**config.mk**
```make
export PLATFORM = asap7
export DESIGN_NAME = row_mem_scatter_flat
export DESIGN_NICKNAME = d
export VERILOG_FILES = /design/src/rtl/row_mem_scatter_if.sv /design/src/rtl/row_mem_scatter.sv /design/src/flat_wrapper.sv
export SDC_FILE = /design/constraint.sdc
export NUM_CORES = 1
export LEC_CHECK = 0
export ABC_AREA = 0
export BUFFER_PORTS_ARGS = -buffer_cell BUFx2_ASAP7_75t_R
export CORE_MARGIN = 1.5
export CORE_UTILIZATION = 51
export CORNER = BC
export DETAILED_ROUTE_END_ITERATION = 10
export PLACE_DENSITY_LB_ADDON = 0.08
export SLEW_MARGIN = 40
export SYNTH_ARGS = -nofsm -noshare
export SYNTH_HDL_FRONTEND = slang
export SYNTH_SLANG_ARGS = --single-unit
```
**constraint.sdc**
```tcl
# times in ps, capacitances in fF
create_clock -name clk -period 340 [get_ports clk]
set_input_delay 68 -clock clk [delete_from_list [all_inputs] [get_ports clk]]
set_output_delay 68 -clock clk [all_outputs]
set_load 0.5 [all_outputs]
```
**src/rtl/row_mem_scatter_if.sv**
```systemverilog
// row_mem_scatter_if: activation/weight input streams and row-memory write buses.
// slave = scatter block side, master = stream producer / memory side.
interface row_mem_scatter_if #(
  parameter int INPUT_BW       = 8,
  parameter int IA_ADDR_W      = 6,
  parameter int W_ADDR_W       = 8,
  parameter int NUM_IA_ROW_MEM = 96,
  parameter int NUM_W_ROW_MEM  = 15
);
  logic                      act_valid;
  logic [INPUT_BW-1:0]       act_data;
  logic                      act_ready;
  logic                      w_valid;
  logic [INPUT_BW-1:0]       w_data;
  logic                      w_ready;
  logic [INPUT_BW-1:0]       ia_wdata;
  logic [IA_ADDR_W-1:0]      ia_waddr;
  logic [NUM_IA_ROW_MEM-1:0] ia_en;
  logic [NUM_IA_ROW_MEM-1:0] ia_we;
  logic [INPUT_BW-1:0]       w_wdata;
  logic [W_ADDR_W-1:0]       w_waddr;
  logic [NUM_W_ROW_MEM-1:0]  w_en;
  logic [NUM_W_ROW_MEM-1:0]  w_we;

  modport slave (
    input  act_valid, act_data, w_valid, w_data,
    output act_ready, w_ready,
    output ia_wdata, ia_waddr, ia_en, ia_we,
    output w_wdata, w_waddr, w_en, w_we
  );

  modport master (
    output act_valid, act_data, w_valid, w_data,
    input  act_ready, w_ready,
    input  ia_wdata, ia_waddr, ia_en, ia_we,
    input  w_wdata, w_waddr, w_en, w_we
  );
endinterface

```
**src/rtl/row_mem_scatter.sv**
```systemverilog
// row_mem_scatter: scatters activation/weight byte streams into per-row SRAMs.
// Define ROW_MEM_SCATTER_ZERO_PAD_EN to generate border zero writes in-block.
module row_mem_scatter #(
  parameter int INPUT_BW       = 8,
  parameter int DIM_W          = 6,
  parameter int K_MAX          = 5,
  parameter int IC_PAR         = 3,
  parameter int NUM_IA_ROW_MEM = 96,
  parameter int IA_ADDR_W      = 6,
  parameter int NUM_W_ROW_MEM  = 15,
  parameter int W_ADDR_W       = 8
) (
  input  logic             clk,
  input  logic             resetn,
  input  logic             start,
  output logic             busy,
  output logic             done,
  output logic             cfg_err,
  input  logic [2:0]       cfg_k,
  input  logic [1:0]       cfg_ic,
  input  logic [DIM_W-1:0] cfg_oc,
  input  logic [DIM_W-1:0] cfg_img_h,
  input  logic [DIM_W-1:0] cfg_img_w,
  row_mem_scatter_if.slave bus
);

  localparam int ROWS  = NUM_IA_ROW_MEM / IC_PAR;
  localparam int CW    = DIM_W + 1;
  localparam int IAR_W = $clog2(NUM_IA_ROW_MEM);
  localparam int WR_W  = $clog2(NUM_W_ROW_MEM);
  localparam int WA_W  = W_ADDR_W + 1;
  localparam logic [NUM_IA_ROW_MEM-1:0] IA_ONE = NUM_IA_ROW_MEM'(1);
  localparam logic [NUM_W_ROW_MEM-1:0]  W_ONE  = NUM_W_ROW_MEM'(1);

  typedef enum logic [1:0] {IDLE, CHECK, LOAD, DONE} state_t;
  state_t state, state_nx;

  logic [2:0]       k_q;
  logic [1:0]       ic_q;
  logic [DIM_W-1:0] oc_q, h_q, w_q;
  logic [CW-1:0]    ph_q, pw_q, ph_c, pw_c;
  logic             err_q, cfg_bad;

  logic [1:0]       a_ic;
  logic [CW-1:0]    a_r, a_c;
  logic [IAR_W-1:0] a_base, a_row;
  logic             a_fin, a_run, a_pad, a_adv;
  logic             a_last_c, a_last_r, a_last_ic;

  logic [1:0]       w_ic;
  logic [DIM_W-1:0] w_oc;
  logic [2:0]       w_kr, w_kc;
  logic [WR_W-1:0]  w_rbase, w_row;
  logic [WA_W-1:0]  w_abase, w_addr;
  logic             w_fin, w_run, w_adv;
  logic             w_last_kc, w_last_kr, w_last_oc, w_last_ic;

  assign ph_c = CW'(h_q) + CW'(k_q) - CW'(1);
  assign pw_c = CW'(w_q) + CW'(k_q) - CW'(1);

  assign cfg_bad = (k_q == 3'd0)
                || (32'(k_q) > 32'(K_MAX))
                || (ic_q == 2'd0)
                || (32'(ic_q) > 32'(IC_PAR))
                || (oc_q == '0)
                || (32'(ph_c) > 32'(ROWS))
                || (32'(pw_c) > 32'(1 << IA_ADDR_W))
                || (32'(oc_q) * 32'(k_q) > 32'(1 << W_ADDR_W));

`ifdef ROW_MEM_SCATTER_ZERO_PAD_EN
  logic [CW-1:0] pt;
  // top/left border is (K-1)/2; bottom/right takes the remainder
  assign pt    = CW'((k_q - 3'd1) >> 1);
  assign a_pad = (a_r < pt) || (a_r >= pt + CW'(h_q))
              || (a_c < pt) || (a_c >= pt + CW'(w_q));
`else
  assign a_pad = 1'b0;
`endif

  assign a_run = (state == LOAD) && !a_fin;
  assign a_adv = a_run && (a_pad || bus.act_valid);
  assign w_run = (state == LOAD) && !w_fin;
  assign w_adv = w_run && bus.w_valid;

  assign bus.act_ready = a_run && !a_pad;
  assign bus.w_ready   = w_run;

  assign a_last_c  = a_c == pw_q - CW'(1);
  assign a_last_r  = a_r == ph_q - CW'(1);
  assign a_last_ic = a_ic == ic_q - 2'd1;
  assign a_row     = a_base + IAR_W'(a_r);

  assign w_last_kc = w_kc == k_q - 3'd1;
  assign w_last_kr = w_kr == k_q - 3'd1;
  assign w_last_oc = w_oc == oc_q - DIM_W'(1);
  assign w_last_ic = w_ic == ic_q - 2'd1;
  assign w_row     = w_rbase + WR_W'(w_kr);
  assign w_addr    = w_abase + WA_W'(w_kc);

  assign busy    = (state == CHECK) || (state == LOAD);
  assign done    = state == DONE;
  assign cfg_err = done && err_q;

  always_ff @(posedge clk or negedge resetn) begin
    if (!resetn) state <= IDLE;
    else         state <= state_nx;
  end

  always_comb begin
    state_nx = state;
    unique case (state)
      IDLE:    if (start) state_nx = CHECK;
      CHECK:   state_nx = cfg_bad ? DONE : LOAD;
      LOAD:    if (a_fin && w_fin) state_nx = DONE;
      DONE:    state_nx = IDLE;
      default: state_nx = IDLE;
    endcase
  end

  always_ff @(posedge clk or negedge resetn) begin
    if (!resetn) begin
      k_q   <= '0;
      ic_q  <= '0;
      oc_q  <= '0;
      h_q   <= '0;
      w_q   <= '0;
      ph_q  <= '0;
      pw_q  <= '0;
      err_q <= 1'b0;
    end else begin
      if (state == IDLE && start) begin
        k_q  <= cfg_k;
        ic_q <= cfg_ic;
        oc_q <= cfg_oc;
        h_q  <= cfg_img_h;
        w_q  <= cfg_img_w;
      end
      if (state == CHECK) begin
        err_q <= cfg_bad;
        ph_q  <= ph_c;
        pw_q  <= pw_c;
      end
    end
  end

  // activation walk: ic -> row -> column
  always_ff @(posedge clk or negedge resetn) begin
    if (!resetn) begin
      a_ic   <= '0;
      a_r    <= '0;
      a_c    <= '0;
      a_base <= '0;
      a_fin  <= 1'b0;
    end else if (state == CHECK) begin
      a_ic   <= '0;
      a_r    <= '0;
      a_c    <= '0;
      a_base <= '0;
      a_fin  <= (ph_c == '0) || (pw_c == '0);
    end else if (a_adv) begin
      if (!a_last_c) a_c <= a_c + CW'(1);
      else begin
        a_c <= '0;
        if (!a_last_r) a_r <= a_r + CW'(1);
        else begin
          a_r <= '0;
          if (!a_last_ic) begin
            a_ic   <= a_ic + 2'd1;
            a_base <= a_base + IAR_W'(ROWS);
          end else a_fin <= 1'b1;
        end
      end
    end
  end

  // weight walk: ic -> oc -> kernel row -> kernel column
  always_ff @(posedge clk or negedge resetn) begin
    if (!resetn) begin
      w_ic    <= '0;
      w_oc    <= '0;
      w_kr    <= '0;
      w_kc    <= '0;
      w_rbase <= '0;
      w_abase <= '0;
      w_fin   <= 1'b0;
    end else if (state == CHECK) begin
      w_ic    <= '0;
      w_oc    <= '0;
      w_kr    <= '0;
      w_kc    <= '0;
      w_rbase <= '0;
      w_abase <= '0;
      w_fin   <= 1'b0;
    end else if (w_adv) begin
      if (!w_last_kc) w_kc <= w_kc + 3'd1;
      else begin
        w_kc <= '0;
        if (!w_last_kr) w_kr <= w_kr + 3'd1;
        else begin
          w_kr <= '0;
          if (!w_last_oc) begin
            w_oc    <= w_oc + DIM_W'(1);
            w_abase <= w_abase + WA_W'(k_q);
          end else begin
            w_oc    <= '0;
            w_abase <= '0;
            if (!w_last_ic) begin
              w_ic    <= w_ic + 2'd1;
              w_rbase <= w_rbase + WR_W'(k_q);
            end else w_fin <= 1'b1;
          end
        end
      end
    end
  end

  always_ff @(posedge clk or negedge resetn) begin
    if (!resetn) begin
      bus.ia_en    <= '0;
      bus.ia_we    <= '0;
      bus.ia_wdata <= '0;
      bus.ia_waddr <= '0;
      bus.w_en     <= '0;
      bus.w_we     <= '0;
      bus.w_wdata  <= '0;
      bus.w_waddr  <= '0;
    end else begin
      bus.ia_en <= a_adv ? (IA_ONE << a_row) : '0;
      bus.ia_we <= a_adv ? (IA_ONE << a_row) : '0;
      if (a_adv) begin
        bus.ia_wdata <= a_pad ? '0 : bus.act_data;
        bus.ia_waddr <= IA_ADDR_W'(a_c);
      end
      bus.w_en <= w_adv ? (W_ONE << w_row) : '0;
      bus.w_we <= w_adv ? (W_ONE << w_row) : '0;
      if (w_adv) begin
        bus.w_wdata <= bus.w_data;
        bus.w_waddr <= W_ADDR_W'(w_addr);
      end
    end
  end

endmodule
```
**src/flat_wrapper.sv**
```systemverilog
// flat-port wrapper written by rule: the top's interface ports become plain ports
module row_mem_scatter_flat 
#(
  parameter int INPUT_BW       = 8,
  parameter int DIM_W          = 6,
  parameter int K_MAX          = 5,
  parameter int IC_PAR         = 3,
  parameter int NUM_IA_ROW_MEM = 96,
  parameter int IA_ADDR_W      = 6,
  parameter int NUM_W_ROW_MEM  = 15,
  parameter int W_ADDR_W       = 8
)
  (clk, resetn, start, busy, done, cfg_err, cfg_k, cfg_ic, cfg_oc, cfg_img_h, cfg_img_w, bus_act_valid, bus_act_data, bus_w_valid, bus_w_data, bus_act_ready, bus_w_ready, bus_ia_wdata, bus_ia_waddr, bus_ia_en, bus_ia_we, bus_w_wdata, bus_w_waddr, bus_w_en, bus_w_we);
  row_mem_scatter_if #(.INPUT_BW(INPUT_BW), .IA_ADDR_W(IA_ADDR_W), .W_ADDR_W(W_ADDR_W), .NUM_IA_ROW_MEM(NUM_IA_ROW_MEM), .NUM_W_ROW_MEM(NUM_W_ROW_MEM)) bus_i ();
  input  logic clk;
  input  logic resetn;
  input  logic start;
  output logic busy;
  output logic done;
  output logic cfg_err;
  input  logic [2:0] cfg_k;
  input  logic [1:0] cfg_ic;
  input  logic [DIM_W-1:0] cfg_oc;
  input  logic [DIM_W-1:0] cfg_img_h;
  input  logic [DIM_W-1:0] cfg_img_w;
  input wire logic [$bits(bus_i.act_valid)-1:0] bus_act_valid;
  input wire logic [$bits(bus_i.act_data)-1:0] bus_act_data;
  input wire logic [$bits(bus_i.w_valid)-1:0] bus_w_valid;
  input wire logic [$bits(bus_i.w_data)-1:0] bus_w_data;
  output wire logic [$bits(bus_i.act_ready)-1:0] bus_act_ready;
  output wire logic [$bits(bus_i.w_ready)-1:0] bus_w_ready;
  output wire logic [$bits(bus_i.ia_wdata)-1:0] bus_ia_wdata;
  output wire logic [$bits(bus_i.ia_waddr)-1:0] bus_ia_waddr;
  output wire logic [$bits(bus_i.ia_en)-1:0] bus_ia_en;
  output wire logic [$bits(bus_i.ia_we)-1:0] bus_ia_we;
  output wire logic [$bits(bus_i.w_wdata)-1:0] bus_w_wdata;
  output wire logic [$bits(bus_i.w_waddr)-1:0] bus_w_waddr;
  output wire logic [$bits(bus_i.w_en)-1:0] bus_w_en;
  output wire logic [$bits(bus_i.w_we)-1:0] bus_w_we;
  assign bus_i.act_valid = bus_act_valid;
  assign bus_i.act_data = bus_act_data;
  assign bus_i.w_valid = bus_w_valid;
  assign bus_i.w_data = bus_w_data;
  assign bus_act_ready = bus_i.act_ready;
  assign bus_w_ready = bus_i.w_ready;
  assign bus_ia_wdata = bus_i.ia_wdata;
  assign bus_ia_waddr = bus_i.ia_waddr;
  assign bus_ia_en = bus_i.ia_en;
  assign bus_ia_we = bus_i.ia_we;
  assign bus_w_wdata = bus_i.w_wdata;
  assign bus_w_waddr = bus_i.w_waddr;
  assign bus_w_en = bus_i.w_en;
  assign bus_w_we = bus_i.w_we;
  row_mem_scatter #(.INPUT_BW(INPUT_BW), .DIM_W(DIM_W), .K_MAX(K_MAX), .IC_PAR(IC_PAR), .NUM_IA_ROW_MEM(NUM_IA_ROW_MEM), .IA_ADDR_W(IA_ADDR_W), .NUM_W_ROW_MEM(NUM_W_ROW_MEM), .W_ADDR_W(W_ADDR_W)) u_core (.clk(clk), .resetn(resetn), .start(start), .busy(busy), .done(done), .cfg_err(cfg_err), .cfg_k(cfg_k), .cfg_ic(cfg_ic), .cfg_oc(cfg_oc), .cfg_img_h(cfg_img_h), .cfg_img_w(cfg_img_w), .bus(bus_i));
endmodule
```
==> results of run 1 <==
[state kept, by name (all words and copies together), names as in the netlist, 3 cells and up]
register	flops
u_core.bus.ia_en	96
u_core.bus.w_en	15
u_core.bus.ia_wdata	8
u_core.bus.w_waddr	8
u_core.bus.w_wdata	8
u_core.w_abase	8
u_core.a_c	7
u_core.a_r	7
u_core.ph_q	7
u_core.pw_q	7
u_core.bus.ia_waddr	6
u_core.h_q	6
u_core.oc_q	6
u_core.w_oc	6
u_core.w_q	6
u_core.w_rbase	4
u_core.k_q	3
u_core.w_kc	3
u_core.w_kr	3
[per-stage QoR]
stage	hold slack (ps)	power [mW]	setup slack [ps]	area [µm²]	cells
finish	8.154	4.559	33.96	213.6	1844
global route	1.247	4.737	25.19	213.6	1844
CTS	3.332	4.578	33.50	213.6	1844
detailed placement	39.65	3.723	37.05	206.6	1798
global placement	38.79	3.703	41.66	206.6	1798
floorplan	37.30	3.495	0.6922	193.5	1537
[how the worst max path moves through the flow]
stage / end / slack [ps] / cells after the start
after global routing: u_core.state[0] / 25 / 10
after global placement: u_core.state[0] / 42 / 10
after floorplan: u_core.state[0] / 0.7 / 12
final: u_core.state[0] / 34 / 10
after detailed placement: u_core.state[0] / 37 / 10
after CTS: u_core.state[0] / 34 / 10
[final cells by class]
class	count	area [µm²]
Fill cell	1942	139.5
Clock inverter	2	0.1604
Tap cell	138	4.024
Timing Repair Buffer	323	24.26
Clock buffer	44	6.823
Tie cell	227	9.929
Sequential cell	227	86.05
Multi-Input combinational cell	683	73.57
Inverter	200	8.748
[cell usage in the layout, fill, tap and decap left out, types with 14 or more instances in the layout]
| master | n |
|---|---|
| BUFx2 | 306 |
| XOR2x2 | 27 |
| AND3x1 | 116 |
| BUFx3 | 17 |
| NAND2x1 | 45 |
| OR2x2 | 18 |
| OAI21x1 | 19 |
| OR3x1 | 22 |
| AND2x2 | 62 |
| OR4x1 | 22 |
| BUFx8 | 33 |
| INVx1 | 200 |
| AOI21x1 | 14 |
| TIEHIx1 | 227 |
| XNOR2x2 | 39 |
| AO21x1 | 72 |
| AND4x1 | 38 |
| OA21x2 | 33 |
| DFFASRHQNx1 | 227 |
| NOR2x1 | 59 |
[worst register-to-register path: stages, from the launching register on]
cell and delay [ps]:
DFFASRHQNx1 56, XOR2x2 32, AOI21x1 16, FAx1 28, FAx1 34, XNOR2x2 31
XNOR2x2 22, AND4x1 26, NOR2x1 9, OR3x1 25, AO221x1 22
[metal layers]
metal	wire, µm	vias to the layer above	global-route usage, %
M1	-	4615	-
M2	1472	6688	21.66
M3	1750	658	18.13
M4	326	167	2.233
M5	141	2	2.083
M6	0	0	0
M7	0	-	0
[logic make-up after synthesis]
group,count (synthesis),synth area share [%]
flip-flops,227,46.87
adder cells (fa/ha/maj),15,1.588
other,1,0.02382
AO/OA/AOI/OAI,181,11.21
AND/OR/NAND/NOR,421,21.50
XOR/XNOR,66,5.765
buffers and inverters,400,13.04
[power by group]
part | total (mW) | internal [mW] | switching [mW]
clock | 0.855 | 0.506 | 0.348
sequential | 1.34 | 1.06 | 0.283
combinational | 2.36 | 1.17 | 1.19
total | 4.56 | 2.74 | 1.82
==> results.yml, run 1 <==
run_status:
  outcome: "finished clean"
synthesis:
  yosysMostFrequentCell: "DFFASRHQNx1"
  netlist.area_leader.share_pct: 46.87
  async_flop_share_pct: 100.0
  synth_top_area_cell: "DFFASRHQNx1"
  avgSynthCellArea_um2: 0.1401
  dominantRegCellSynth: "DFFASRHQNx1"
  synthesis.area_um2: 183.6
  ys_warn_count: 1
  yosysUniqueCellTypes: 43
  yosysSeqAreaShare_pct: 46.87
  postSynthCellCount: 1311
  ys_ff_latch: 227
  ys_top_cells_by_area: "DFFASRHQNx1, BUFx2, AND3x1, INVx1, AO21x1"
  netlist_top_cells_count: "DFFASRHQNx1, INVx1, BUFx2, AND3x1, AO21x1"
setup_path:
  critical_path.max_stage_delay_ps: 56
  start_kind: "flop"
  path_cells: "XOR2x2 > AOI21x1 > FAx1 > FAx1 > XNOR2x2 > XNOR2x2 > AND4x1 > NOR2x1 > OR3x1 > AO221x1"
  crit_type: "reg -> reg"
  crit_path_end_kind: "flop"
  timing.rr.start: "u_core.k_q[1]"
  crit_required_ps: 406
  crit_family: "XOR/XNOR gates"
  critPathMaxFanout: 6
  crit_buf_inv: 0
  r2r_slack_ps: 34
  slowest_stage: "DFFASRHQNx1"
  startpoint: "u_core.k_q[1]"
  cp.arrival_ps: 372
  regToRegEndpoint: "u_core.state[0]"
  reg2reg_depth: 10
clock_network:
  clockBufferDepth: 3
  postCtsHoldBufs: 0
  numCtsBuffers: 27
  clkTransAtPathRegs_ps: 12
  insertion_delay_ps: 73
  postCtsSetupRepairBufs: 0
  cts_tree: "built"
  h-tree-depth: 1
  cts_sinks: 227
  cts_resized: 0
  cts_root_buffer: "BUFx4"
sta:
  slew_violations: 0
  period_needed_ps: 306.0
  hold_violations: 0
  tns_ps: 0
  relSlewSlack_pct: 56.01
  clock.fmax_mhz: 3268
  clock_skew_ps: 6.286
  min_period_over_period_pct: 90.01
  setup_viol: 0
  worst_pin_slew_ps: 140.8
  rsz0062_at_grt: "no"
layout:
  fin_util_pct: 60.48
  antennaDiodeCount: 0
  drive_gt1_share_pct: 34.17
  syn2layout_area_growth_pct: 16.32
  final_nets: 1746
global_routing:
  grt_pass1_vias: 11400
  track_usage_pct: 9.015
  overflow: 0
  grt_pass1_wl_um: 5875
  grt_max_degree: 57
min_path:
  whs_path_depth: 2
  worst_hold_startpoint: "cfg_img_w[3]"
  min_to: "u_core.w_q[3]"
  hold_path_class: "in -> reg"
floorplanning:
  rows: 69
  dieArea_um2: 482.8
  ioPinCount: 301
  fp.dieW_um: 21.97
  initial_core_util_pct: 52.00
  fp.dieH_um: 21.97
  core_um2: 353.1
placement:
  hpwlAfterDp_um: 2845
  globalplace.congestion: 0.5687
  io_buffers: 300
detailed_routing:
  vias: 12130
  via_per_inst: 6.578
  drcViolationCount: 0
  ant_nets: 0
  drt_wl_total_um: 3692
  drt_iter0_drc: 382
  drtPass1Iterations: 3
  avgRoutedWirePerCell_um: 2.002
pwr:
  power.leakage_nw: 107.7
  powerDensity_nw_per_um2: 21350
  vdd_drop_max_mv: 7.634
flow_run:
  drv_cap: 0
(Power assumes the default switching activity.)
==> run 2, diff against run 1 <==
--- a/config.mk
+++ b/config.mk
@@ -11,7 +11,7 @@
 export CORE_UTILIZATION = 51
 export CORNER = BC
 export DETAILED_ROUTE_END_ITERATION = 10
-export PLACE_DENSITY_LB_ADDON = 0.08
+export PLACE_DENSITY_LB_ADDON = 0.05
 export SLEW_MARGIN = 40
 export SYNTH_ARGS = -nofsm -noshare
 export SYNTH_HDL_FRONTEND = slang
==> run 2 against run 1 <==
Flip-flop and latch count unchanged. Combinational power about the same. Sequential share of layout area decreased by 0.080 points. Non-clock buffer count increased by 2. Critical endpoint unchanged.
==> results.yml, run 2 (synthesized netlist as in run 1, its figures left out) <==
setup_path:
  timing.rr.start: "u_core.k_q[1]"
  crit_type: "reg -> reg"
  reg2reg_depth: 10
  start_kind: "flop"
  crit_required_ps: 406
  critPathMaxFanout: 6
  r2r_slack_ps: 35
  cp.arrival_ps: 371
  regToRegEndpoint: "u_core.state[0]"
  crit_path_end_kind: "flop"
layout:
  multi_input_comb_area_um2: 73.57
  largest_reg_flops: 96
  drive_gt1_share_pct: 34.21
  antennaDiodeCount: 0
  reg_top3: "u_core.bus.ia_en (96), u_core.bus.w_en (15)"
  top_register: "u_core.bus.ia_en"
  final_nets: 1748
  nFillCells: 1942
  final_cell_mix: "BUFx2, DFFASRHQNx1, TIEHIx1"
  syn2layout_area_growth_pct: 16.55
  final_common_cell: "BUFx2"
  regArea_um2: 86.05
run_status:
  outcome: "finished clean"
placement:
  globalplace.congestion: 0.5559
  hpwlAfterDp_um: 2863
  io_buffers: 300
sta:
  rsz0062_at_grt: "no"
  hold_violations: 0
  slew_violations: 0
  period_needed_ps: 305.1
  clock.fmax_mhz: 3278
  worst_pin_slew_ps: 147.3
  whs_ps: 5.892
  min_period_over_period_pct: 89.73
  setup_viol: 0
  relSlewSlack_pct: 53.97
  clock_skew_ps: 6.565
  tns_ps: 0
min_path:
  whs_path_depth: 2
  worst_hold_startpoint: "cfg_ic[1]"
  min_to: "u_core.ic_q[1]"
  hold_path_class: "in -> reg"
clock_network:
  postCtsSetupRepairBufs: 0
  cts_tree: "built"
  insertion_delay_ps: 74
  clockBufferDepth: 3
  cts_sinks: 227
  clkTransAtPathRegs_ps: 12
  h-tree-depth: 1
  cts_resized: 0
  postCtsHoldBufs: 0
  cts_root_buffer: "BUFx4"
  numCtsBuffers: 27
floorplanning:
  fp.dieH_um: 21.97
  initial_core_util_pct: 52.00
  ioPinCount: 301
  fp.dieW_um: 21.97
  dieArea_um2: 482.8
  core_um2: 353.1
  rows: 69
detailed_routing:
  drcViolationCount: 0
  avgRoutedWirePerCell_um: 2.025
  drt_wl_total_um: 3737
  drtPass1Iterations: 4
  drt_iter0_drc: 291
  vias: 12090
  ant_nets: 0
  via_per_inst: 6.551
global_routing:
  grt_pass1_wl_um: 5850
  track_usage_pct: 9.007
  grt_max_degree: 64
  overflow: 0
  grt_pass1_vias: 11170
flow_run:
  drv_cap: 0
pwr:
  powerDensity_nw_per_um2: 21400
  vdd_drop_max_mv: 6.283
  power.leakage_nw: 108.1
==> run 2: cell types whose count changed in the layout (fill, tap and decap cells not counted) <==
cell / before / now
BUFx2: 306 / 303
BUFx12: 1 / 3
INVx3: 1 / 3
BUFx3: 17 / 22
BUFx8: 33 / 32
BUFx24: 0 / 1
BUFx6f: 6 / 2
INVx4: 1 / 0
==> run 2: worst max-delay path by stage <==
| stage | from | end | slack [ps] | depth (start not counted) |
|---|---|---|---|---|
| 3_3_place_gp | u_core.k_q[1] | u_core.state[0] | 40 | 10 |
| 4_1_cts | u_core.k_q[1] | u_core.state[0] | 35 | 10 |
| 6_report | u_core.k_q[1] | u_core.state[0] | 35 | 10 |
| 2_1_floorplan | u_core.k_q[1] | u_core.state[0] | 0.7 | 12 |
| 5_1_grt | u_core.k_q[1] | u_core.state[0] | 22 | 10 |
| 3_5_place_dp | u_core.k_q[1] | u_core.state[0] | 38 | 10 |
==> run 2: worst max-delay path: stages, from the launching register on <==
cell and delay [ps]:
DFFASRHQNx1 57, XOR2x2 32, AOI21x1 16, FAx1 27, FAx1 34, XNOR2x2 30
XNOR2x2 22, AND4x1 26, NOR2x1 8, OR3x1 25, AO221x1 22
==> run 2: routing by layer <==
metal | GRT usage (%) | vias to the layer above | wire [µm]
M4 | 2.457 | 165 | 354
M2 | 21.73 | 6599 | 1492
M7 | 0 | - | 0
M1 | - | 4618 | -
M5 | 1.917 | 0 | 132
M6 | 0 | 0 | 0
M3 | 17.98 | 705 | 1759
==> run 2: final cells by class <==
cell class / instances / share of cell area, %
clock inverter: 3 / 0.1022
sequential: 227 / 40.21
tap: 138 / 1.880
clock buffer: 42 / 3.223
tie: 227 / 4.640
timing repair buffer: 325 / 11.47
inverter: 200 / 4.088
multi-input combinational: 683 / 34.38
==> run 2: through the flow <==
stage | util, % | power (mW) | area, µm² | worst slack, ps | instances
finish | 60.60 | 4.579 | 214.0 | 34.91 | 1845
CTS | 60.60 | 4.600 | 214.0 | 34.89 | 1845
global route | 60.60 | 4.757 | 214.0 | 21.66 | 1845
global placement | 58.59 | 3.703 | 206.9 | 40.41 | 1800
floorplan | - | 3.495 | 193.5 | 0.6922 | 1537
detailed placement | 58.59 | 3.724 | 206.9 | 37.98 | 1800
==> run 2: where the power goes <==
group | total, mW | switching, mW | internal (mW)
Sequential | 1.34 | 0.284 | 1.06
Clock | 0.875 | 0.352 | 0.523
Combinational | 2.36 | 1.19 | 1.17
==> run 3, diff against run 2 <==
--- a/config.mk
+++ b/config.mk
@@ -6,7 +6,7 @@
 export NUM_CORES = 1
 export LEC_CHECK = 0
 export ABC_AREA = 0
-export BUFFER_PORTS_ARGS = -buffer_cell BUFx2_ASAP7_75t_R
+export BUFFER_PORTS_ARGS = -buffer_cell BUFx3_ASAP7_75t_R
 export CORE_MARGIN = 1.5
 export CORE_UTILIZATION = 51
 export CORNER = BC
==> run 3 against run 2 <==
Setup slack lost 0.78 ps. Global-route usage up 0.090 points. Clock power shrank 1%. Die area is the same. Register-to-register slack barely moved. Critical endpoint unchanged. Sequential power barely moved. Non-clock buffer count up 1. Via count up 1.6%. Cell area is 1.9% higher.
==> results.yml, run 3 (synthesized netlist as in run 1, its figures left out) <==
layout:
  syn2layout_area_growth_pct: 18.77
  nFillCells: 1965
  largest_reg_flops: 96
  antennaDiodeCount: 0
  top_register: "u_core.bus.ia_en"
  final_nets: 1748
  reg_top3: "u_core.bus.ia_en (96), u_core.bus.w_en (15)"
  final_area_um2: 218.1
  final_cell_mix: "BUFx3, DFFASRHQNx1, TIEHIx1"
  final_common_cell: "BUFx3"
  drive_gt1_share_pct: 34.29
floorplanning:
  rows: 69
  dieArea_um2: 482.8
  initial_core_util_pct: 52.00
  fp.dieH_um: 21.97
  core_um2: 353.1
  fp.dieW_um: 21.97
  ioPinCount: 301
clock_network:
  cts_tree: "built"
  cts_resized: 0
  clkTransAtPathRegs_ps: 12
  postCtsSetupRepairBufs: 0
  postCtsHoldBufs: 0
  cts_sinks: 227
  cts_root_buffer: "BUFx4"
  clockBufferDepth: 3
  numCtsBuffers: 26
  insertion_delay_ps: 74
  h-tree-depth: 1
pwr:
  power_mw: 4.609
  powerDensity_nw_per_um2: 21130
  power.leakage_nw: 117.2
  vdd_drop_max_mv: 6.365
global_routing:
  grt_max_degree: 75
  grt_pass1_vias: 11400
  track_usage_pct: 9.097
  overflow: 0
  grt_pass1_wl_um: 5904
setup_path:
  crit_required_ps: 406
  crit_type: "reg -> reg"
  crit_path_end_kind: "flop"
  cp.arrival_ps: 372
  critPathMaxFanout: 6
  start_kind: "flop"
detailed_routing:
  vias: 12280
  drt_wl_total_um: 3762
  drcViolationCount: 0
  drt_iter0_drc: 314
  drtPass1Iterations: 4
  ant_nets: 0
  avgRoutedWirePerCell_um: 2.037
  via_per_inst: 6.648
sta:
  slew_violations: 0
  hold_violations: 0
  relSlewSlack_pct: 47.07
  worst_pin_slew_ps: 169.4
  clock_skew_ps: 6.228
  setup_viol: 0
  period_needed_ps: 305.9
  min_period_over_period_pct: 89.96
  rsz0062_at_grt: "no"
  whs_ps: 5.856
  clock.fmax_mhz: 3269
  tns_ps: 0
placement:
  placed_cell_area_um2: 211.0
  io_buffers: 300
  globalplace.congestion: 0.5486
  hpwlAfterDp_um: 2898
min_path:
  hold_path_class: "in -> reg"
flow_run:
  drv_cap: 0
run_status:
  outcome: "finished clean"
-- run 3: cell types whose count changed in the layout (fill, tap and decap cells not counted), sizes merged --
| cell | previous run | this run |
|---|---|---|
| BUF | 367 | 370 |
| INV | 203 | 202 |
-- run 3: power by group --
part	switching [mW]	internal (mW)	leakage (nW)
combinational	1.20	1.21	87.1
sequential	0.279	1.06	24.1
clock	0.351	0.513	5.97
total	1.83	2.78	117
-- run 3: per-stage QoR --
step,std cells,util (%),setup WS (ps)
5_1_grt,1847,61.76,22.62
3_3_place_gp,1801,59.76,40.36
2_1_floorplan,1537,-,0.6922
6_report,1847,61.76,34.13
3_5_place_dp,1801,59.76,35.59
4_1_cts,1847,61.76,32.50
-- run 3: area by class of cell --
cell class	count	area, µm²	share of cell area (%)
well taps	138	4.024	1.845
tie cells	227	9.929	4.553
repair buffers	326	28.71	13.16
clock inverters	2	0.1604	0.07354
multi-input cells	683	73.57	33.74
clock buffers	44	6.882	3.156
inverters	200	8.748	4.012
flip-flops and latches	227	86.05	39.46
-- run 3: routing by layer --
metal	part of all wire, %	vias up	track usage, %	routed length, µm
M1	-	4620	-	-
M2	39	6809	21.42	1481
M3	48	684	18.44	1802
M4	8.8	166	2.473	331
M5	3.9	0	2.166	146
M6	0	0	0	0
M7	0	-	0	0
-- run 3: worst paths after layout --
check | from | end | slack, ps | cells after the start
max | u_core.k_q[1] | u_core.state[0] | 34 | 10
min | cfg_img_w[3] | u_core.w_q[3] | 6 | 2
max reg2reg | u_core.k_q[1] | u_core.state[0] | 34 | 10
min reg2reg | u_core.w_abase[2] | u_core.w_abase[2] | 40 | 1
max in group asynchronous | resetn | u_core.w_kr[0] | 221 | 2
min in group asynchronous | resetn | u_core.bus.ia_waddr[1] | 10 | 1
-- run 3: worst max-delay path: stages (launching register included) --
cell and delay (ps):
DFFASRHQNx1 56, XOR2x2 32, AOI21x1 16, FAx1 27
FAx1 34, XNOR2x2 30, XNOR2x2 22, AND4x1 26
NOR2x1 9, OR3x1 26, AO221x1 22
